This run uses the ASAP7 PDK with modified .lib files. The gates' delay, capacitance and power values were changed, so the results differ from those of the original ASAP7. The other PDK files (.lef, .gds, wire RC) are unchanged.

**src/rtl/l2_request_arbiter.sv**
```systemverilog
// Two-way arbiter for the shared L2 request port (icache vs dcache); grant held per transfer.
// Define L2_ARB_DCACHE_PRIORITY_EN for fixed dcache priority instead of round-robin tie-break.

package l2_arb_pkg;
  typedef enum logic {
    LOAD  = 1'b0,
    STORE = 1'b1
  } memory_operation_e;
endpackage

module l2_request_arbiter
  import l2_arb_pkg::*;
#(
  parameter int unsigned XLEN = 32
) (
  input  logic              clk,
  input  logic              reset_n,
  input  logic              icache_l2_req_valid,
  input  memory_operation_e icache_l2_req_type,
  input  logic [XLEN-1:0]   icache_l2_req_address,
  output logic              icache_l2_req_fulfilled,
  input  logic              dcache_l2_req_valid,
  input  memory_operation_e dcache_l2_req_type,
  input  logic [XLEN-1:0]   dcache_l2_req_address,
  input  logic [XLEN-1:0]   dcache_l2_req_wdata,
  output logic              dcache_l2_req_fulfilled,
  output logic              l2_req_valid,
  output memory_operation_e l2_req_type,
  output logic [XLEN-1:0]   l2_req_address,
  output logic [XLEN-1:0]   l2_req_wdata,
  input  logic              l2_req_fulfilled,
  output logic              icache_granted,
  output logic              dcache_granted
);

  localparam logic [1:0] StIdle   = 2'd0;
  localparam logic [1:0] StGrantI = 2'd1;
  localparam logic [1:0] StGrantD = 2'd2;

  logic [1:0] state_q, state_d;
  logic       tie_to_d;

`ifdef L2_ARB_DCACHE_PRIORITY_EN
  assign tie_to_d = 1'b1;
`else
  // last_grant: 1 = dcache owned most recently, 0 = icache.
  logic last_grant_q, last_grant_d;

  assign tie_to_d = ~last_grant_q;

  always_comb begin
    last_grant_d = last_grant_q;
    if (state_d == StGrantI) begin
      last_grant_d = 1'b0;
    end else if (state_d == StGrantD) begin
      last_grant_d = 1'b1;
    end
  end

  always_ff @(posedge clk or negedge reset_n) begin
    if (!reset_n) begin
      last_grant_q <= 1'b1;
    end else begin
      last_grant_q <= last_grant_d;
    end
  end
`endif

  always_comb begin
    state_d = state_q;
    case (state_q)
      StIdle: begin
        if (icache_l2_req_valid && dcache_l2_req_valid) begin
          state_d = tie_to_d ? StGrantD : StGrantI;
        end else if (icache_l2_req_valid) begin
          state_d = StGrantI;
        end else if (dcache_l2_req_valid) begin
          state_d = StGrantD;
        end
      end
      StGrantI: begin
        if (!icache_l2_req_valid) begin
          state_d = dcache_l2_req_valid ? StGrantD : StIdle;
        end
      end
      StGrantD: begin
        if (!dcache_l2_req_valid) begin
          state_d = icache_l2_req_valid ? StGrantI : StIdle;
        end
      end
      default: state_d = 'x;
    endcase
  end

  always_ff @(posedge clk or negedge reset_n) begin
    if (!reset_n) begin
      state_q <= StIdle;
    end else begin
      state_q <= state_d;
    end
  end

  // Owner's valid gates everything, so a release or stray fulfilled pulse never leaks through.
  always_comb begin
    l2_req_valid            = 1'b0;
    l2_req_type             = LOAD;
    l2_req_address          = '0;
    l2_req_wdata            = '0;
    icache_l2_req_fulfilled = 1'b0;
    dcache_l2_req_fulfilled = 1'b0;
    icache_granted          = 1'b0;
    dcache_granted          = 1'b0;
    case (state_q)
      StIdle: ;
      StGrantI: begin
        icache_granted          = 1'b1;
        l2_req_valid            = icache_l2_req_valid;
        l2_req_type             = icache_l2_req_type;
        l2_req_address          = icache_l2_req_address;
        icache_l2_req_fulfilled = l2_req_fulfilled & icache_l2_req_valid;
      end
      StGrantD: begin
        dcache_granted          = 1'b1;
        l2_req_valid            = dcache_l2_req_valid;
        l2_req_type             = dcache_l2_req_type;
        l2_req_address          = dcache_l2_req_address;
        l2_req_wdata            = dcache_l2_req_wdata;
        dcache_l2_req_fulfilled = l2_req_fulfilled & dcache_l2_req_valid;
      end
      default: begin
        l2_req_valid            = 1'bx;
        l2_req_type             = memory_operation_e'(1'bx);
        l2_req_address          = 'x;
        l2_req_wdata            = 'x;
        icache_l2_req_fulfilled = 1'bx;
        dcache_l2_req_fulfilled = 1'bx;
        icache_granted          = 1'bx;
        dcache_granted          = 1'bx;
      end
    endcase
  end

endmodule

```
**config.mk**
```make
export PLATFORM = asap7
export DESIGN_NAME = l2_request_arbiter
export DESIGN_NICKNAME = d
export VERILOG_FILES = /design/src/rtl/l2_request_arbiter.sv
export SDC_FILE = /design/constraint.sdc
export NUM_CORES = 1
export LEC_CHECK = 0
export BUFFER_PORTS_ARGS = -buffer_cell BUFx2_ASAP7_75t_R
export CAP_MARGIN = 20
export CORE_UTILIZATION = 31
export CORNER = WC
export DETAILED_ROUTE_END_ITERATION = 10
export PLACE_DENSITY_LB_ADDON = 0.05
export SLEW_MARGIN = 20
export SYNTH_ARGS = -nofsm -noshare
export SYNTH_HDL_FRONTEND = slang
export SYNTH_SLANG_ARGS = --single-unit
export WC_NLDM_LIB_FILES = /design/modified/asap7sc7p5t_AO_RVT_SS_nldm_211120.lib /design/modified/asap7sc7p5t_INVBUF_RVT_SS_nldm_220122.lib /design/modified/asap7sc7p5t_OA_RVT_SS_nldm_211120.lib /design/modified/asap7sc7p5t_SIMPLE_RVT_SS_nldm_211120.lib /design/modified/asap7sc7p5t_SEQ_RVT_SS_nldm_220123.lib
```
**constraint.sdc**
```tcl
# times in ps, capacitances in fF
create_clock -name clk -period 502 [get_ports clk]
set_input_delay 0 -clock clk [delete_from_list [all_inputs] [get_ports clk]]
set_output_delay 0 -clock clk [all_outputs]
set_load 1 [all_outputs]
```
**asap7_excerpts/config.mk**
```make
# Excerpt of asap7/config.mk
# A value set with ?= is a default, which the design's own settings replace.
export DONT_USE_CELLS          = *x1p*_ASAP7* *xp*_ASAP7*
export DONT_USE_CELLS          += SDF* ICG*
export IO_PLACER_H             ?= M4
export IO_PLACER_V             ?= M5
export MIN_ROUTING_LAYER       ?= M2
export MIN_CLK_ROUTING_LAYER   ?= M4
export MAX_ROUTING_LAYER       ?= M7
```
**asap7_excerpts/tech.lef**
```lef
# Excerpt of asap7/lef/asap7_tech_1x_201209.lef
LAYER M2
  TYPE ROUTING ;
  DIRECTION HORIZONTAL ;
  WIDTH 0.018 ;
  PITCH 0.045 0.036 ;
END M2
LAYER M3
  TYPE ROUTING ;
  DIRECTION VERTICAL ;
  PITCH 0.036 ;
  WIDTH 0.018 ;
END M3
LAYER M4
  TYPE ROUTING ;
  DIRECTION HORIZONTAL ;
  PITCH 0.048 ;
  WIDTH 0.024 ;
END M4
LAYER M5
  TYPE ROUTING ;
  DIRECTION VERTICAL ;
  PITCH 0.048 ;
  WIDTH 0.024 ;
END M5
LAYER M6
  TYPE ROUTING ;
  DIRECTION HORIZONTAL ;
  PITCH 0.064 ;
  WIDTH 0.032 ;
END M6
LAYER M7
  TYPE ROUTING ;
  DIRECTION VERTICAL ;
  PITCH 0.064 ;
  WIDTH 0.032 ;
  TYPE ROUTING ;
  DIRECTION VERTICAL ;
END M7
# Excerpt of asap7/lef/asap7sc7p5t_28_R_1x_220121a.lef
SITE asap7sc7p5t
  CLASS CORE ;
  SIZE 0.054 BY 0.270 ;
END asap7sc7p5t
```
**asap7_excerpts/setRC.tcl**
```tcl
# Excerpt of asap7/setRC.tcl
# Resistance in kohm and capacitance in fF, per um of wire. Final timing uses extracted values instead.
set_layer_rc -layer M2 -resistance 4.62311E-02 -capacitance 1.84542E-01
set_layer_rc -layer M3 -resistance 3.63251E-02 -capacitance 1.53955E-01
set_layer_rc -layer M4 -resistance 2.03083E-02 -capacitance 1.89434E-01
set_layer_rc -layer M5 -resistance 1.93005E-02 -capacitance 1.71593E-01
set_layer_rc -layer M6 -resistance 1.18619E-02 -capacitance 1.76146E-01
set_layer_rc -layer M7 -resistance 1.25311E-02 -capacitance 1.47030E-01
set_wire_rc -signal -resistance 3.23151E-02 -capacitance 1.73323E-01
set_wire_rc -clock -resistance 5.13971E-02 -capacitance 1.44549E-01
```
**asap7_excerpts/modified/cells.lib**
```liberty
/* modified .lib: these are not the original PDK's values */
/* An excerpt, not the whole library; the values are the modified ones that the flow read. It holds,
   for a selection of cell families, the type with the most instances after synthesis (run 1). It
   also covers part of the worst setup path after synthesis (run 1). Some of that path's arcs have
   their delay table, with only the index points near the path's slews and loads. Further tables are
   examples, with their first few index points only. Units and nominal conditions, the same in each
   file, are given once. Everything else is left out. */
/* /design/modified/asap7sc7p5t_AO_RVT_SS_nldm_211120.lib (modified) */
library (asap7sc7p5t_AO_RVT_SS_nldm_211120) {
  delay_model : table_lookup;
  capacitive_load_unit (1,ff);
  leakage_power_unit : "1pW";
  time_unit : "1ps";
  voltage_unit : "1V";
  input_threshold_pct_fall : 50;
  input_threshold_pct_rise : 50;
  nom_voltage : 0.63;
  output_threshold_pct_fall : 50;
  output_threshold_pct_rise : 50;
  slew_lower_threshold_pct_fall : 10;
  slew_lower_threshold_pct_rise : 10;
  slew_upper_threshold_pct_fall : 90;
  slew_upper_threshold_pct_rise : 90;
  lu_table_template (delay_template_7x7_x1) {
    variable_1 : input_net_transition;
    variable_2 : total_output_net_capacitance;
  }
  power_lut_template (power_template_7x7_x1) {
    variable_1 : input_transition_time;
    variable_2 : total_output_net_capacitance;
  }
  cell (AO22x2_ASAP7_75t_R) {
    area : 0.1458;
    leakage_power () {
      value : 3767.68;
    }
    pin (Y) {
      direction : output;
      function : "(A1 * A2) + (B1 * B2)";
      timing () {
        related_pin : "A1";
        timing_sense : positive_unate;
        timing_type : combinational;
        cell_rise (delay_template_7x7_x1) {
          index_1 ("5, 10, 20");
          index_2 ("1.44, 2.88, 5.76");
          values ( \
            "29.258, 34.7724, 44.2656", \
            "30.5009, 36.014, 45.5084", \
            "32.9328, 38.4394, 47.9315" \
          );
        }
      }
      internal_power () {
        related_pin : "B2";
        when : "(!A1 * !A2 * B1)";
        rise_power (power_template_7x7_x1) {
          index_1 ("5, 10");
          index_2 ("1.44, 2.88, 5.76");
          values ( \
            "0.253606, 0.26479, 0.275289", \
            "0.249935, 0.26015, 0.270824" \
          );
        }
      }
    }
    pin (A1) {
      direction : input;
      capacitance : 0.447292;
      rise_capacitance : 0.447292;
      fall_capacitance : 0.445844;
    }
    pin (A2) {
      direction : input;
      capacitance : 0.490949;
      rise_capacitance : 0.487531;
      fall_capacitance : 0.490949;
    }
    pin (B1) {
      direction : input;
      capacitance : 0.479101;
      rise_capacitance : 0.479101;
      fall_capacitance : 0.473097;
    }
    pin (B2) {
      direction : input;
      capacitance : 0.516335;
      rise_capacitance : 0.516335;
      fall_capacitance : 0.51607;
    }
  }
}
/* /design/modified/asap7sc7p5t_INVBUF_RVT_SS_nldm_220122.lib (modified) */
library (asap7sc7p5t_INVBUF_RVT_SS_nldm_211120) {
  lu_table_template (delay_template_7x7_x1) {
    variable_1 : input_net_transition;
    variable_2 : total_output_net_capacitance;
  }
  cell (BUFx3_ASAP7_75t_R) {
    area : 0.08748;
    leakage_power () {
      value : 4016.97;
    }
    pin (Y) {
      direction : output;
      function : "A";
      timing () {
        related_pin : "A";
        timing_sense : positive_unate;
        timing_type : combinational;
        cell_fall (delay_template_7x7_x1) {
          index_1 ("20, 40");
          index_2 ("5.76, 11.52");
          values ( \
            "33.2608, 41.7614", \
            "39.1669, 47.664" \
          );
        }
      }
    }
    pin (A) {
      direction : input;
      capacitance : 0.558322;
      rise_capacitance : 0.558273;
      fall_capacitance : 0.558322;
    }
  }
  cell (INVx2_ASAP7_75t_R) {
    area : 0.05832;
    leakage_power () {
      value : 2658.9;
    }
    pin (Y) {
      direction : output;
      function : "!A";
      timing () {
        related_pin : "A";
        timing_sense : negative_unate;
        timing_type : combinational;
        cell_fall (delay_template_7x7_x1) {
          index_1 ("80, 160");
          index_2 ("1.44, 2.88");
          values ( \
            "19.1453, 25.9216", \
            "25.764, 35.099" \
          );
        }
      }
    }
    pin (A) {
      direction : input;
      capacitance : 1.28686;
      rise_capacitance : 1.28686;
      fall_capacitance : 1.28487;
    }
  }
}
/* /design/modified/asap7sc7p5t_OA_RVT_SS_nldm_211120.lib (modified) */
library (asap7sc7p5t_OA_RVT_SS_nldm_211120) {
  lu_table_template (delay_template_7x7_x1) {
    variable_1 : input_net_transition;
    variable_2 : total_output_net_capacitance;
  }
  cell (OA21x2_ASAP7_75t_R) {
    area : 0.10206;
    leakage_power () {
      value : 4242.66;
    }
    pin (Y) {
      direction : output;
      function : "(A1 * B) + (A2 * B)";
      timing () {
        related_pin : "A1";
        timing_sense : positive_unate;
        timing_type : combinational;
        cell_rise (delay_template_7x7_x1) {
          index_1 ("40, 80");
          index_2 ("1.44, 2.88");
          values ( \
            "50.0665, 56.9812", \
            "62.5378, 69.5867" \
          );
        }
      }
    }
    pin (A1) {
      direction : input;
      capacitance : 0.595086;
      rise_capacitance : 0.589664;
      fall_capacitance : 0.595086;
    }
    pin (A2) {
      direction : input;
      capacitance : 0.629792;
      rise_capacitance : 0.629792;
      fall_capacitance : 0.628888;
    }
    pin (B) {
      direction : input;
      capacitance : 0.616665;
      rise_capacitance : 0.616665;
      fall_capacitance : 0.609635;
    }
  }
  cell (OAI21x1_ASAP7_75t_R) {
    area : 0.11664;
    pin (Y) {
      direction : output;
      function : "(!A1 * !A2) + (!B)";
      timing () {
        related_pin : "A2";
        timing_sense : negative_unate;
        timing_type : combinational;
        cell_rise (delay_template_7x7_x1) {
          index_1 ("20, 40, 80");
          index_2 ("1.44, 2.88");
          values ( \
            "28.2697, 39.2632", \
            "33.9229, 45.4469", \
            "42.1793, 55.8415" \
          );
        }
      }
    }
    pin (A1) {
      direction : input;
      capacitance : 1.19276;
      rise_capacitance : 1.19276;
      fall_capacitance : 1.18144;
    }
    pin (A2) {
      direction : input;
      capacitance : 1.01427;
      rise_capacitance : 1.01427;
      fall_capacitance : 1.0121;
    }
    pin (B) {
      direction : input;
      capacitance : 1.35437;
      rise_capacitance : 1.3533;
      fall_capacitance : 1.35437;
    }
  }
}
/* /design/modified/asap7sc7p5t_SIMPLE_RVT_SS_nldm_211120.lib (modified) */
library (asap7sc7p5t_SIMPLE_RVT_SS_nldm_211120) {
  lu_table_template (delay_template_7x7_x1) {
    variable_1 : input_net_transition;
    variable_2 : total_output_net_capacitance;
  }
  power_lut_template (power_template_7x7_x1) {
    variable_1 : input_transition_time;
    variable_2 : total_output_net_capacitance;
  }
  cell (AND2x2_ASAP7_75t_R) {
    area : 0.08748;
    leakage_power () {
      value : 2755.32;
    }
    pin (Y) {
      direction : output;
      function : "(A * B)";
      timing () {
        related_pin : "A";
        timing_sense : positive_unate;
        timing_type : combinational;
        cell_rise (delay_template_7x7_x1) {
          index_1 ("5, 10, 20");
          index_2 ("1.44, 2.88, 5.76");
          values ( \
            "38.2477, 45.9167, 59.4243", \
            "40.1751, 47.8404, 61.3574", \
            "43.7158, 51.3572, 64.8701" \
          );
        }
      }
      internal_power () {
        related_pin : "B";
        rise_power (power_template_7x7_x1) {
          index_1 ("5, 10, 20");
          index_2 ("1.44, 2.88");
          values ( \
            "0.254092, 0.265163", \
            "0.250984, 0.261322", \
            "0.244486, 0.254061" \
          );
        }
      }
    }
    pin (A) {
      direction : input;
      capacitance : 0.554895;
      rise_capacitance : 0.554895;
      fall_capacitance : 0.542071;
    }
    pin (B) {
      direction : input;
      capacitance : 0.608081;
      rise_capacitance : 0.607461;
      fall_capacitance : 0.608081;
    }
  }
  cell (NAND2x1_ASAP7_75t_R) {
    area : 0.08748;
    leakage_power () {
      value : 2039.8;
    }
    pin (Y) {
      direction : output;
      function : "(!A) + (!B)";
      timing () {
        related_pin : "A";
        timing_sense : negative_unate;
        timing_type : combinational;
        cell_rise (delay_template_7x7_x1) {
          index_1 ("5, 10, 20");
          index_2 ("0.72, 1.44");
          values ( \
            "14.0395, 18.4912", \
            "15.5816, 20.0715", \
            "18.8996, 23.3623" \
          );
        }
      }
    }
    pin (A) {
      direction : input;
      capacitance : 1.10988;
      rise_capacitance : 1.10988;
      fall_capacitance : 1.0709;
    }
    pin (B) {
      direction : input;
      capacitance : 1.10933;
      rise_capacitance : 1.10922;
      fall_capacitance : 1.10933;
    }
  }
  cell (NOR2x1_ASAP7_75t_R) {
    area : 0.08748;
    leakage_power () {
      value : 2745.64;
    }
    pin (Y) {
      direction : output;
      function : "(!A * !B)";
      timing () {
        related_pin : "A";
        timing_sense : negative_unate;
        timing_type : combinational;
        cell_rise (delay_template_7x7_x1) {
          index_1 ("5, 10, 20");
          index_2 ("0.72, 1.44, 2.88");
          values ( \
            "13.9447, 18.5948, 27.7935", \
            "15.5768, 20.2614, 29.4979", \
            "18.4022, 23.1218, 32.4145" \
          );
        }
      }
    }
    pin (A) {
      direction : input;
      capacitance : 1.17526;
      rise_capacitance : 1.14136;
      fall_capacitance : 1.17526;
    }
    pin (B) {
      direction : input;
      capacitance : 1.19457;
      rise_capacitance : 1.19457;
      fall_capacitance : 1.19241;
    }
  }
  cell (OR3x1_ASAP7_75t_R) {
    area : 0.08748;
    leakage_power () {
      value : 1634.37;
    }
    pin (Y) {
      direction : output;
      function : "(A) + (B) + (C)";
      timing () {
        related_pin : "A";
        timing_sense : positive_unate;
        timing_type : combinational;
        cell_rise (delay_template_7x7_x1) {
          index_1 ("5, 10");
          index_2 ("0.72, 1.44, 2.88");
          values ( \
            "14.8231, 18.5783, 25.7741", \
            "16.1669, 19.9406, 27.1703" \
          );
        }
      }
    }
    pin (A) {
      direction : input;
      capacitance : 0.626064;
      rise_capacitance : 0.626064;
      fall_capacitance : 0.62522;
    }
    pin (B) {
      direction : input;
      capacitance : 0.582429;
      rise_capacitance : 0.574912;
      fall_capacitance : 0.582429;
    }
    pin (C) {
      direction : input;
      capacitance : 0.583023;
      rise_capacitance : 0.572839;
      fall_capacitance : 0.583023;
    }
  }
  cell (TIEHIx1_ASAP7_75t_R) {
    area : 0.04374;
    leakage_power () {
      value : 1.78306;
    }
    pin (H) {
      direction : output;
      function : "1";
    }
  }
}
/* /design/modified/asap7sc7p5t_SEQ_RVT_SS_nldm_220123.lib (modified) */
library (asap7sc7p5t_SEQ_RVT_SS_nldm_220123) {
  lu_table_template (delay_template_7x7) {
    variable_1 : input_net_transition;
    variable_2 : total_output_net_capacitance;
  }
  power_lut_template (passive_power_template_7x1) {
    variable_1 : input_transition_time;
  }
  cell (DFFASRHQNx1_ASAP7_75t_R) {
    area : 0.37908;
    leakage_power () {
      value : 5726.28;
    }
    pin (QN) {
      direction : output;
      function : "IQN";
      timing () {
        related_pin : "CLK";
        timing_sense : non_unate;
        timing_type : rising_edge;
        cell_rise (delay_template_7x7) {
          index_1 ("5, 10, 20");
          index_2 ("2.88, 5.76");
          values ( \
            "128.072, 157.527", \
            "130.518, 159.972", \
            "135.439, 164.893" \
          );
        }
      }
    }
    pin (CLK) {
      direction : input;
      capacitance : 0.581536;
      rise_capacitance : 0.581536;
      fall_capacitance : 0.580751;
      internal_power () {
        when : "(!D * !RESETN * !SETN * !QN)";
        rise_power (passive_power_template_7x1) {
          index_1 ("5, 10, 20");
          values ( \
            "0.416045, 0.412964, 0.408084" \
          );
        }
      }
    }
    pin (D) {
      direction : input;
      capacitance : 0.707267;
      rise_capacitance : 0.707267;
      fall_capacitance : 0.699069;
    }
    pin (RESETN) {
      direction : input;
      capacitance : 0.943394;
      rise_capacitance : 0.943394;
      fall_capacitance : 0.939428;
    }
    pin (SETN) {
      direction : input;
      capacitance : 1.37539;
      rise_capacitance : 1.37539;
      fall_capacitance : 1.37471;
    }
    ff (IQN,IQNN) {
      clear : "!SETN";
      clocked_on : "CLK";
      next_state : "!D";
      preset : "!RESETN";
    }
  }
}
```
Results with the modified .lib:
Yosys cells after proc, flatten, opt, wreduce, memory -nomap -nowiden. Cells that the tools add are included.

Flip-flop bits (word level): 3. Input port bits: 103. Output and inout bits: 70. Word-level logic and storage cells: 32.

Equal/unequal tests: 4. Mux-type cells: 19. Bitwise operators: 2. Reductions and logical operators: 5.

Operators with widths (count): case mux 32 bit (3 select lines) (1); case mux 32 bit (2 select lines) (1); two-way mux 2 bit (7); case mux 1 bit (2 select lines) (4); case mux 1 bit (3 select lines) (2); case mux 2 bit (3 select lines) (1); equality test 2 x 1 -> 1 bit (second input constant) (2); equality test 2 bit (second input constant) (2); OR reduction 2 bit (2); two-way mux 1 bit (3); bitwise AND 1 bit (2); logical NOT 2 bit (1); nonzero test 2 bit (1); logical AND 1 bit (1).

Longest topological paths before layout. Gate-level depths: netlist (run 1).

Depth after elaboration: 7. Gate-level depth with buffers: 5. Gate-level depth less buffers: 3.

Worst setup path before layout (run 1). No wires, ideal clock.

Kind: register -> register. From: reg state_q[1]. To: reg state_q[0]. Arrival: 293.1 ps. Required time: 454.8 ps. Setup slack: 161.7 ps. Cell stages (with the launch flop): 5. Buffers on the path: 1. Path through: DFFASRHQNx1 -> INVx2 -> BUFx3 -> OAI21x1 -> OA21x2.

Cells in the longest elaborated chain, start to end: 2. Elaborated cells between the ends (all ways): 4. Classes of those cells: eq/ne: 2; mux: 1; reduce/logical: 1.

Ends and longest elaborated chain: from (decl) (RTL line 40) `logic [1:0] state_q, state_d;`; from (signal assigned) (RTL line 97) `state_q <= StIdle;`; from (signal assigned) (RTL line 99) `state_q <= state_d;`; equality test 2 bit, or another cell as far along (RTL line 71) `case (state_q)`; case mux 2 bit (3 select lines) * (RTL line 71); via state_d[0] (RTL line 40).

Mark *: on every way through the listed nets, which the timed path passes. The rest lies on a longest branch. A chain may end at the register's enable or synchronous reset.

Worst setup path in the final report (run 1).
From: reg state_q[1]. To: out l2_req_type.

Cells in the longest elaborated chain, start to end: 2. Elaborated cells between the ends (all ways): 4. Classes of those cells: eq/ne: 2; mux: 1; reduce/logical: 1.

Ends and longest elaborated chain: equality test 2 bit, or another cell as far along (RTL line 113) `case (state_q)`; case mux 1 bit (3 select lines) * (RTL line 113); to (decl) (RTL line 28) `output memory_operation_e l2_req_type,`.

Mark *: on every way between the ends. The rest lies on a longest branch, timed or not.

Cells and area after synthesis (run 1), for the excerpt's cell types.
Instances and area: AND2x2 (count 32, area 2.799 um^2); AO22x2 (count 29, area 4.228 um^2); BUFx3 (count 5, area 0.437 um^2); DFFASRHQNx1 (count 3, area 1.137 um^2); OA21x2 (count 3, area 0.306 um^2); OAI21x1 (count 2, area 0.233 um^2); OR3x1 (count 2, area 0.175 um^2); INVx2 (count 2, area 0.117 um^2); NAND2x1 (count 1, area 0.087 um^2); NOR2x1 (count 1, area 0.087 um^2); TIEHIx1 (count 1, area 0.044 um^2); types not in the excerpt (9) (count 21, area 2.216 um^2); total (count 102, area 11.868 um^2).

Cell delays on the worst setup path before layout (run 1). No wires, ideal clock.

Kind: register -> register. Launch clock arrival: 0.0 ps.

Arcs: DFFASRHQNx1 (arc CLK to QN, transitions rise to rise, input transition 0.0 ps, output load 4.19 fF, arc delay 139.0 ps); INVx2 (arc A to Y, transitions rise to fall, input transition 105.3 ps, output load 2.80 fF, arc delay 28.4 ps); BUFx3 (arc A to Y, transitions fall to fall, input transition 31.0 ps, output load 7.00 fF, arc delay 38.3 ps); OAI21x1 (arc A2 to Y, transitions fall to rise, input transition 26.0 ps, output load 1.78 fF, arc delay 32.6 ps); OA21x2 (arc A1 to Y, transitions rise to rise, input transition 66.4 ps, output load 0.71 fF, arc delay 54.7 ps).

Arrival: 293.1 ps. Required time: 454.8 ps. Setup slack: 161.7 ps.

Results with the modified .lib:
==> impl_results.md, run 1 <==
* Pleak at 481 nW
* Hold WS at between 3 and 4 ps
* Max Fanout on Critical Path at 33
* Largest net degree at the start of global routing at 36
* Yosys warning count at 1
* Yosys top cell by area: AO22x2
* WL M2 at 158 µm
* Root Driver: BUFx2
* Setup TNS at 0 ps
* CTS tree: built
* Final hold violations at 0
* Crit Path Category: reg2out
* Synth cell types at 20
* MaxCap Viol Count at 0
* CP Launch Type: flop
* Drt first pass iters at 3
* Remaining DRCs at 0
* Instance count of the mapped netlist at 102
* Die area at 67.0 µm²
* Post-CTS Setup Inserts at 0
* Yosys reg bits at 3
* Area of placed instances at 24.8 µm²
* # diodes at 0
* Rel. slew slack at 0.547
* Worst Path Required at 502 ps
* Post-route cell area at 25.6 µm²
* Rows at 22
* Routed length on M4 at approximately 90 µm
* Initial Utilization at 0.325
* Mapped Area at roughly 12 µm²
* Crit share post-route at 0.866
* Synth Area per Inst at approximately 0.12 µm²
* DR WL M3 at 225 µm
* GRT Overall Usage at 0.0990
* IO Pins at 173
* Nets at 380
* Total gr overflow at 0
* Post-synth top area share at 0.356
* Worst setup EP type: output pin
* First-pass GRT wire length at between 800 and 900 µm
* Antenna-violating nets left at 0
* DRT iter0 DRCs at 15
* Port buffer count at 172
* Wire per inst at around 1.8 µm
* DRT Wirelength at 578 µm
* Drt via density at 5.86
* Die width at 8.19 µm
* Status: finished clean
* Die height at between 8 and 9 µm
* Setup violations, final at 0
* Clock Pin Slew Worst Setup and Hold Paths at approximately 14 ps
* DR vias at 1875
* CTS Buf Count at 3
* Worst slew pin tran at 145 ps
* F_max at 2300 MHz
* Core Region at 36.6 µm²
* Clock sink total at 3
* WP data arrival at 435 ps
* VDD IR max at about 0.0017 V
* Global placement routability congestion at 0.561
* Worst-Skew Late Latency at 42 ps
* Seq/Total Area, Yosys at 0.0958
* Max-slew violation count at 0
* Hold Crit Class: in2async
* Final min period at ~430 ps
* Ranking of synthesized cells by area: AO22x2, AND2x2, DFFASRHQNx1
* Clock Skew at 2.03 ps
* CTS max path bufs at 2
* Vias in the first global route at between 1500 and 2000
* Area grow syn2layout at 115%
* Layout cell share with drive strength beyond 1 at 0.913
* RSZ-0062 raised after global routing: no
* H-tree levels at 1
* Pwr per Cell Area at 4600 nW/µm²
* Hpwl dp at 512 µm
final cells by class:
cell class                      instances  area (µm²)
Sequential cell                         3        1.14
Fill cell                             228        11.0
Timing Repair Buffer                  179        13.1
Tie cell                                3       0.131
Inverter                                4       0.204
Clock buffer                            4       0.306
Multi-Input combinational cell         83        9.39
Tap cell                               44        1.28
what timing repair did:
| action | in CTS | in global routing |
|---|---|---|
| hold buffers | 6 | 0 |
| hold endpoints to repair | 4 | 0 |
| gates resized for setup | 0 | 0 |
per-layer routing:
metal / up-vias / part of all wire / global-route usage
M7: - / 0 / 0
M6: 0 / 0 / 0
M5: 0 / 0.18 / 0.0954
M4: 112 / 0.16 / 0.0553
M3: 218 / 0.39 / 0.172
M2: 831 / 0.27 / 0.176
M1: 714 / - / -
path summary, 6_finish.rpt:
kind                                          start                  endpoint  slack, ps  cells past startpoint
max                            state_q[1]$_DFF_PN0_               l2_req_type         67                      4
min                                         reset_n  last_grant_q$_DFFE_PN1P_          4                      5
max reg2reg                    state_q[1]$_DFF_PN0_  last_grant_q$_DFFE_PN1P_         96                      5
min reg2reg                last_grant_q$_DFFE_PN1P_  last_grant_q$_DFFE_PN1P_        188                      3
max in group asynchronous                   reset_n  last_grant_q$_DFFE_PN1P_        452                      5
min in group clk                dcache_l2_req_valid      state_q[1]$_DFF_PN0_         11                      3
worst max-delay path, stage by stage, from the launching register on:
cell and delay (ps):
DFFASRHQNx1 157, INVx2 62, AND2x4 101, AO22x1 45, BUFx2 26
power breakdown:
group          switching (mW)  internal [mW]  leakage, nW
logic                  0.0225         0.0660          465
registers             0.00155         0.0109         10.5
clock network         0.00318         0.0129         6.03
total                  0.0272         0.0898          481
cells in the final DEF, fill, tap and decap left out, drive strengths merged:
cell	Yosys	routed
AND3	2	2
NAND2	1	1
OR3	2	2
AOI21	1	1
AND2	34	34
AO22	33	33
TIEHI	1	3
DFFASRHQN	3	3
BUF	11	183
AO21	4	4
OAI21	2	2
NOR2	1	1
OA21	3	3
INV	4	4
registers in the layout, summed over array words and instances, names as in the netlist:
signal,flops
last_grant_q,1
state_q,2
cells in the mapped netlist:
library cell,number
AND2x2,32
AO22x2,29
BUFx3,5
AO21x1,4
AO22x1,4
BUFx2,3
BUFx6f,3
DFFASRHQNx1,3
OA21x2,3
AND2x4,2
INVx1,2
INVx2,2
OAI21x1,2
OR3x1,2
AND3x1,1
AND3x2,1
AOI21x1,1
NAND2x1,1
NOR2x1,1
TIEHIx1,1
cell families (layout without fill, tap and decap cells):
family / count (synthesis) / after routing / share of synthesized area
buffers and inverters: 15 / 187 / 0.109
AO/OA/AOI/OAI: 43 / 43 / 0.485
AND/OR/NAND/NOR: 40 / 40 / 0.306
other: 1 / 3 / 0.00369
flip-flops: 3 / 3 / 0.0958
stage by stage:
step | utilization | std cells | setup slack, ps | power (mW)
6_report | 0.699 | 320 | 67.1 | 0.118
4_1_cts | 0.699 | 320 | 68.4 | 0.118
5_1_grt | 0.699 | 320 | 50.5 | 0.121
2_1_floorplan | - | 104 | 162 | 0.0606
3_5_place_dp | 0.679 | 310 | 110 | 0.101
3_3_place_gp | 0.679 | 310 | 117 | 0.100
Power figures use the tool's default switching activity.
==> run 2: changes to the inputs <==
- GPL_TIMING_DRIVEN: not set -> 0
- REMOVE_ABC_BUFFERS: not set -> 1
- TNS_END_PERCENT: not set -> 5
Results with the modified .lib:
==> impl_results.md, run 2 (synthesized netlist as in run 1, its figures left out) <==
* Layout cell share with drive strength beyond 1 at 0.913 (about the same)
* Buf+Inv Stages, Crit Path at 2 (unchanged)
* Clock Pin Slew Worst Setup and Hold Paths at 14 ps (about the same)
* Fillers at 215 (-5.7%)
* RSZ-0062 raised after global routing: no
* PnR worst setup slack at 25.7 ps (-41.4 ps)
* CTS tree: built
* Clock sink total at 3 (unchanged)
* Die width at 8.19 µm (unchanged)
* Max reg flops at 2 (unchanged)
* VDD IR max at 0.00111 V (-34%)
* Vias in the first global route at 1741 (+0.057%)
* Hpwl dp at 488 µm (-4.7%)
* Fraction of power consumed by combinational cells at 0.754 (-0.003)
* Max Fanout on Critical Path at 40 (+21%)
* # diodes at 0 (unchanged)
* Clock network power share at 0.138 (about the same)
* Cells along the critical path: INVx3 -> AND2x4 -> AO22x2 -> BUFx2
* Area grow syn2layout at 114%
* Antenna-violating nets left at 0 (unchanged)
* Setup TNS at 0 ps (unchanged)
* Die area at 67.0 µm² (unchanged)
* Most frequent cells in the layout: BUFx2, AND2x2, AO22x2
* Pre-CTS setup slack at 47.3 ps (-62.5 ps)
* Pleak at 477 nW (-0.75%)
* Pwr per Cell Area at 4590 nW/µm² (about the same)
* Final min period at 476 ps (+41.4 ps)
* Post-CTS Setup Inserts at 0 (unchanged)
* IO Pins at 173 (unchanged)
* Worst setup EP type: output pin
* Clock Skew at 1.61 ps (-0.414 ps)
* Hold Crit Class: in2async
* Leading cell type in the layout, fill and taps excluded: BUFx2
* Core Region at 36.6 µm² (unchanged)
* Crit share post-route at 0.949 (+0.0826)
* WL M2 at 171 µm (+8.2%)
* DR vias at 1812 (-3.4%)
* Sequential Power Share at 0.108 (+0.002)
* Drt via density at 5.68 (-3.1%)
* F_max at 2100 MHz (-8.7%)
* First-pass GRT wire length at 810 µm (-4.4%)
* Largest net degree at the start of global routing at 41 (+14%)
* CP max stage delay at 163 ps (+7 ps)
* CTS Buf Count at 3 (unchanged)
* Area of placed instances at 24.7 µm² (-0.59%)
* Die height at 8.19 µm (unchanged)
* Worst-Skew Late Latency at 42 ps (about the same)
* WP data arrival at 476 ps (+41 ps)
* H-tree levels at 1 (unchanged)
* Largest regs: state_q: 2 flops, last_grant_q: 1 flops
* Wire per inst at 1.75 µm (-3.3%)
* Routed length on M4 at 128 µm (+42%)
* Initial Utilization at 0.325 (unchanged)
* Internal power at 0.0891 mW (-0.79%)
* Total gr overflow at 0 (unchanged)
* Nets at 379 (-0.26%)
* CP top delay family: flip-flops
* CP Launch Type: flop
* Area occupied by multi-input gates at 9.39 µm² (unchanged)
* Setup violations, final at 0 (unchanged)
* Drt first pass iters at 2 (-1)
* Crit Path Category: reg2out
* Worst slew pin tran at 149 ps (+3.95 ps)
* Sw Ratio at 0.233 (+0.00142)
* DRT Wirelength at 557 µm (-3.6%)
* Remaining DRCs at 0 (unchanged)
* Biggest register: state_q
* MaxCap Viol Count at 0 (unchanged)
* Port buffer count at 172 (unchanged)
* Post-route cell area at 25.4 µm² (-0.51%)
* Status: finished clean
* DRT iter0 DRCs at 27 (+12)
* Psw at 0.0272 mW (about the same)
* Rel. slew slack at 0.535 (-0.0123)
* Rows at 22 (unchanged)
* Final hold violations at 0 (unchanged)
* Root Driver: BUFx2
* Register Area at 1.14 µm² (unchanged)
* Max-slew violation count at 0 (unchanged)
* DR WL M3 at 172 µm (-24%)
* CTS max path bufs at 2 (unchanged)
* GRT Overall Usage at 0.0951 (-0.00393)
* Worst Path Required at 502 ps (about the same)
* Worst path slowest cell: DFFASRHQNx1
* Global placement routability congestion at 0.561 (about the same)
run 2: cell count changes in the layout (fill, tap and decap cells not counted), sizes merged:
| cell | change |
|---|---|
| BUF | -1 |
run 2: stage by stage:
step                      instances  hold slack [ps]  total power [mW]  utilization
after CTS                       319             2.08             0.117        0.696
after floorplan                  93            -56.6            0.0535            -
after global routing            319             6.82             0.120        0.696
final                           319             3.93             0.117        0.696
after global placement          309            -24.1            0.0997        0.675
after detailed placement        309            -23.3            0.0998        0.675
run 2: power groups by stage:
stage / Sequential (mW) / Combinational (mW) / Clock, mW
after detailed placement: 0.0126 / 0.0871 / 0
after CTS: 0.0126 / 0.0883 / 0.0162
after floorplan: 0.0125 / 0.0410 / 0
after global routing: 0.0127 / 0.0907 / 0.0165
final: 0.0126 / 0.0881 / 0.0161
after global placement: 0.0126 / 0.0871 / 0
run 2: timing repair:
action	CTS	global route
setup endpoints to repair	33	0
resized for setup	1	0
hold buffers	6	0
hold endpoints to repair	4	0
run 2: worst reg2reg max path, stage delays in order (launching register included):
cell,delay (ps)
DFFASRHQNx1,163
INVx3,84
OA21x2,71
OA21x2,40
run 2: layout make-up:
cell class / instances / area share
timing repair buffer: 178 / 0.510
multi-input combinational: 83 / 0.369
tap: 44 / 0.0504
sequential: 3 / 0.0447
clock buffer: 4 / 0.0120
inverter: 4 / 0.00860
tie: 3 / 0.00516
run 2: per-layer routing:
| metal | global-route usage | part of all wire | vias up |
|---|---|---|---|
| M1 | - | - | 712 |
| M2 | 0.177 | 0.31 | 820 |
| M3 | 0.138 | 0.31 | 209 |
| M4 | 0.0921 | 0.23 | 71 |
| M5 | 0.0773 | 0.15 | 0 |
| M6 | 0 | 0 | 0 |
| M7 | 0 | 0 | - |
run 2: worst paths after layout:
path / slack, ps / from / cells past startpoint / end
max: 26 / state_q[1]$_DFF_PN0_ / 4 / l2_req_address[16]
min: 4 / reset_n / 5 / last_grant_q$_DFFE_PN1P_
max reg2reg: 102 / state_q[1]$_DFF_PN0_ / 3 / state_q[1]$_DFF_PN0_
min reg2reg: 185 / last_grant_q$_DFFE_PN1P_ / 3 / last_grant_q$_DFFE_PN1P_
max in group asynchronous: 452 / reset_n / 5 / last_grant_q$_DFFE_PN1P_
min in group clk: 13 / dcache_l2_req_valid / 3 / state_q[1]$_DFF_PN0_
==> run 3: changes to the inputs <==
- CTS_BUF_LIST: not set -> BUFx8_ASAP7_75t_R
Results with the modified .lib:
==> impl_results.md, run 3 (synthesized netlist as in run 1, its figures left out) <==
* Max reg flops at 2 (unchanged)
* VDD IR max at 0.00155 V (+39%)
* Final min period at 481 ps (+4.97 ps)
* Clock Pin Slew Worst Setup and Hold Paths at 11 ps (-3 ps)
* Setup violations, final at 0 (unchanged)
* Hpwl dp at 488 µm (unchanged)
* Crit share post-route at 0.959 (+0.00991)
* Total gr overflow at 0 (unchanged)
* Most frequent cells in the layout: BUFx2, AND2x2, AO22x2
* Pwr per Cell Area at 5210 nW/µm² (+14%)
* GRT Overall Usage at 0.0979 (+0.00282)
* Fraction of power consumed by combinational cells at 0.657 (-0.097)
* Status: finished clean
* DRT iter0 DRCs at 29 (+7.4%)
* Initial Utilization at 0.325 (unchanged)
* Clock sink total at 3 (unchanged)
* DR WL M3 at 175 µm (+1.7%)
* Setup TNS at 0 ps (unchanged)
* CTS max path bufs at 2 (unchanged)
* WP data arrival at 481 ps (+5 ps)
* Psw at 0.0277 mW (+1.9%)
* Die width at 8.19 µm (unchanged)
* Worst slew pin tran at 151 ps (+2.37 ps)
* H-tree levels at 1 (unchanged)
* Area grow syn2layout at 117%
* Final hold violations at 0 (unchanged)
* CTS Buf Count at 3 (unchanged)
* Vias in the first global route at 1747 (+0.34%)
* F_max at 2080 MHz (-1.0%)
* Die height at 8.19 µm (unchanged)
* Internal power at 0.106 mW (+19%)
* Die area at 67.0 µm² (unchanged)
* Largest regs: state_q: 2 flops, last_grant_q: 1 flops
* Worst setup EP type: output pin
* Routed length on M4 at 130 µm (+1.6%)
* CTS tree: built
* Clock Skew at 0.565 ps (-1.05 ps)
* First-pass GRT wire length at 823 µm (+1.6%)
* Clock network power share at 0.249 (+0.111)
* Pre-CTS setup slack at 47.3 ps (unchanged)
* Remaining DRCs at 0 (unchanged)
* IO Pins at 173 (unchanged)
* Sequential Power Share at 0.094 (-0.014)
* Worst-Skew Late Latency at 48 ps (+6 ps)
* Root Driver: BUFx8
* Biggest register: state_q
* DR vias at 1807 (-0.28%)
* Nets at 380 (+0.26%)
* Post-CTS Setup Inserts at 0 (unchanged)
* WL M2 at 167 µm (-2.3%)
* PnR worst setup slack at 20.7 ps (-4.97 ps)
* DRT Wirelength at 561 µm (+0.72%)
* Layout cell share with drive strength beyond 1 at 0.909 (-0.00331)
* Port buffer count at 172 (unchanged)
* # diodes at 0 (unchanged)
* CP Launch Type: flop
* Rows at 22 (unchanged)
* Drt first pass iters at 2 (unchanged)
* Max Fanout on Critical Path at 40 (unchanged)
* Pleak at 487 nW (+2.1%)
* Worst Path Required at 502 ps (about the same)
* RSZ-0062 raised after global routing: no
* Wire per inst at 1.75 µm (+0.40%)
* Crit Path Category: reg2out
* Sw Ratio at 0.206 (-0.0266)
* Drt via density at 5.65 (-0.59%)
* Leading cell type in the layout, fill and taps excluded: BUFx2
* Largest net degree at the start of global routing at 41 (unchanged)
* MaxCap Viol Count at 0 (unchanged)
* Hold Crit Class: in2reg
* Rel. slew slack at 0.527 (-0.00742)
* Antenna-violating nets left at 0 (unchanged)
* Max-slew violation count at 0 (unchanged)
* Core Region at 36.6 µm² (unchanged)
* Global placement routability congestion at 0.561 (unchanged)
-- run 3: cell types whose count changed in the layout (fill, tap and decap cells not counted) --
cell   change
BUFx8      +3
BUFx2      -2
BUFx3      -1
INVx1      +1
-- run 3: power by group through the flow --
| stage | sequential, mW | combinational (mW) | clock [mW] |
|---|---|---|---|
| global placement | 0.0126 | 0.0871 | 0 |
| floorplan | 0.0125 | 0.0410 | 0 |
| finish | 0.0126 | 0.0883 | 0.0335 |
| CTS | 0.0126 | 0.0885 | 0.0337 |
| detailed placement | 0.0126 | 0.0871 | 0 |
| global route | 0.0127 | 0.0909 | 0.0341 |
-- run 3: area by class of cell --
cell class                      count  area [µm²]
Tap cell                           44        1.28
Clock inverter                      1      0.0437
Timing Repair Buffer              179        13.0
Sequential cell                     3        1.14
Fill cell                         218        10.8
Clock buffer                        3       0.525
Inverter                            4       0.219
Multi-Input combinational cell     83        9.39
Tie cell                            3       0.131
-- run 3: path summary, 6_finish.rpt --
path	start	endpoint	slack (ps)	depth (start not counted)
min in group asynchronous	reset_n	last_grant_q$_DFFE_PN1P_	19	6
worst max register to register	state_q[1]$_DFF_PN0_	state_q[1]$_DFF_PN0_	101	3
worst min register to register	last_grant_q$_DFFE_PN1P_	last_grant_q$_DFFE_PN1P_	186	3
max in group asynchronous	reset_n	last_grant_q$_DFFE_PN1P_	437	6
worst max-delay path	state_q[1]$_DFF_PN0_	l2_req_address[1]	21	4
worst min-delay path	dcache_l2_req_valid	state_q[1]$_DFF_PN0_	9	3
-- run 3: worst max-delay path, cell delays in order (launching register included) --
cell         delay (ps)
DFFASRHQNx1         162
INVx3                83
AND2x4              111
AO22x1               45
BUFx2                24
-- run 3: routing by layer --
layer | GRT usage | up-vias | part of all wire
M7 | 0 | - | 0
M6 | 0 | 0 | 0
M5 | 0.0870 | 0 | 0.16
M4 | 0.0921 | 71 | 0.23
M3 | 0.144 | 213 | 0.31
M2 | 0.176 | 809 | 0.30
M1 | - | 714 | -
-- run 3: through the flow --
| stage | cells | hold slack [ps] | util | area (µm²) | power (mW) |
|---|---|---|---|---|---|
| final | 320 | 8.70 | 0.705 | 25.8 | 0.134 |
| after global routing | 320 | 10.7 | 0.705 | 25.8 | 0.138 |
| after CTS | 320 | 8.66 | 0.705 | 25.8 | 0.135 |
| after detailed placement | 309 | -23.3 | 0.675 | 24.7 | 0.0998 |
| after global placement | 309 | -24.1 | 0.675 | 24.7 | 0.0997 |
| after floorplan | 93 | -56.6 | - | 10.9 | 0.0535 |
-- run 3: timing repair --
action | CTS | global route
hold buffers | 7 | 0
gates resized for setup | 1 | 0
hold endpoints to repair | 4 | 0
setup endpoints to repair | 33 | 0
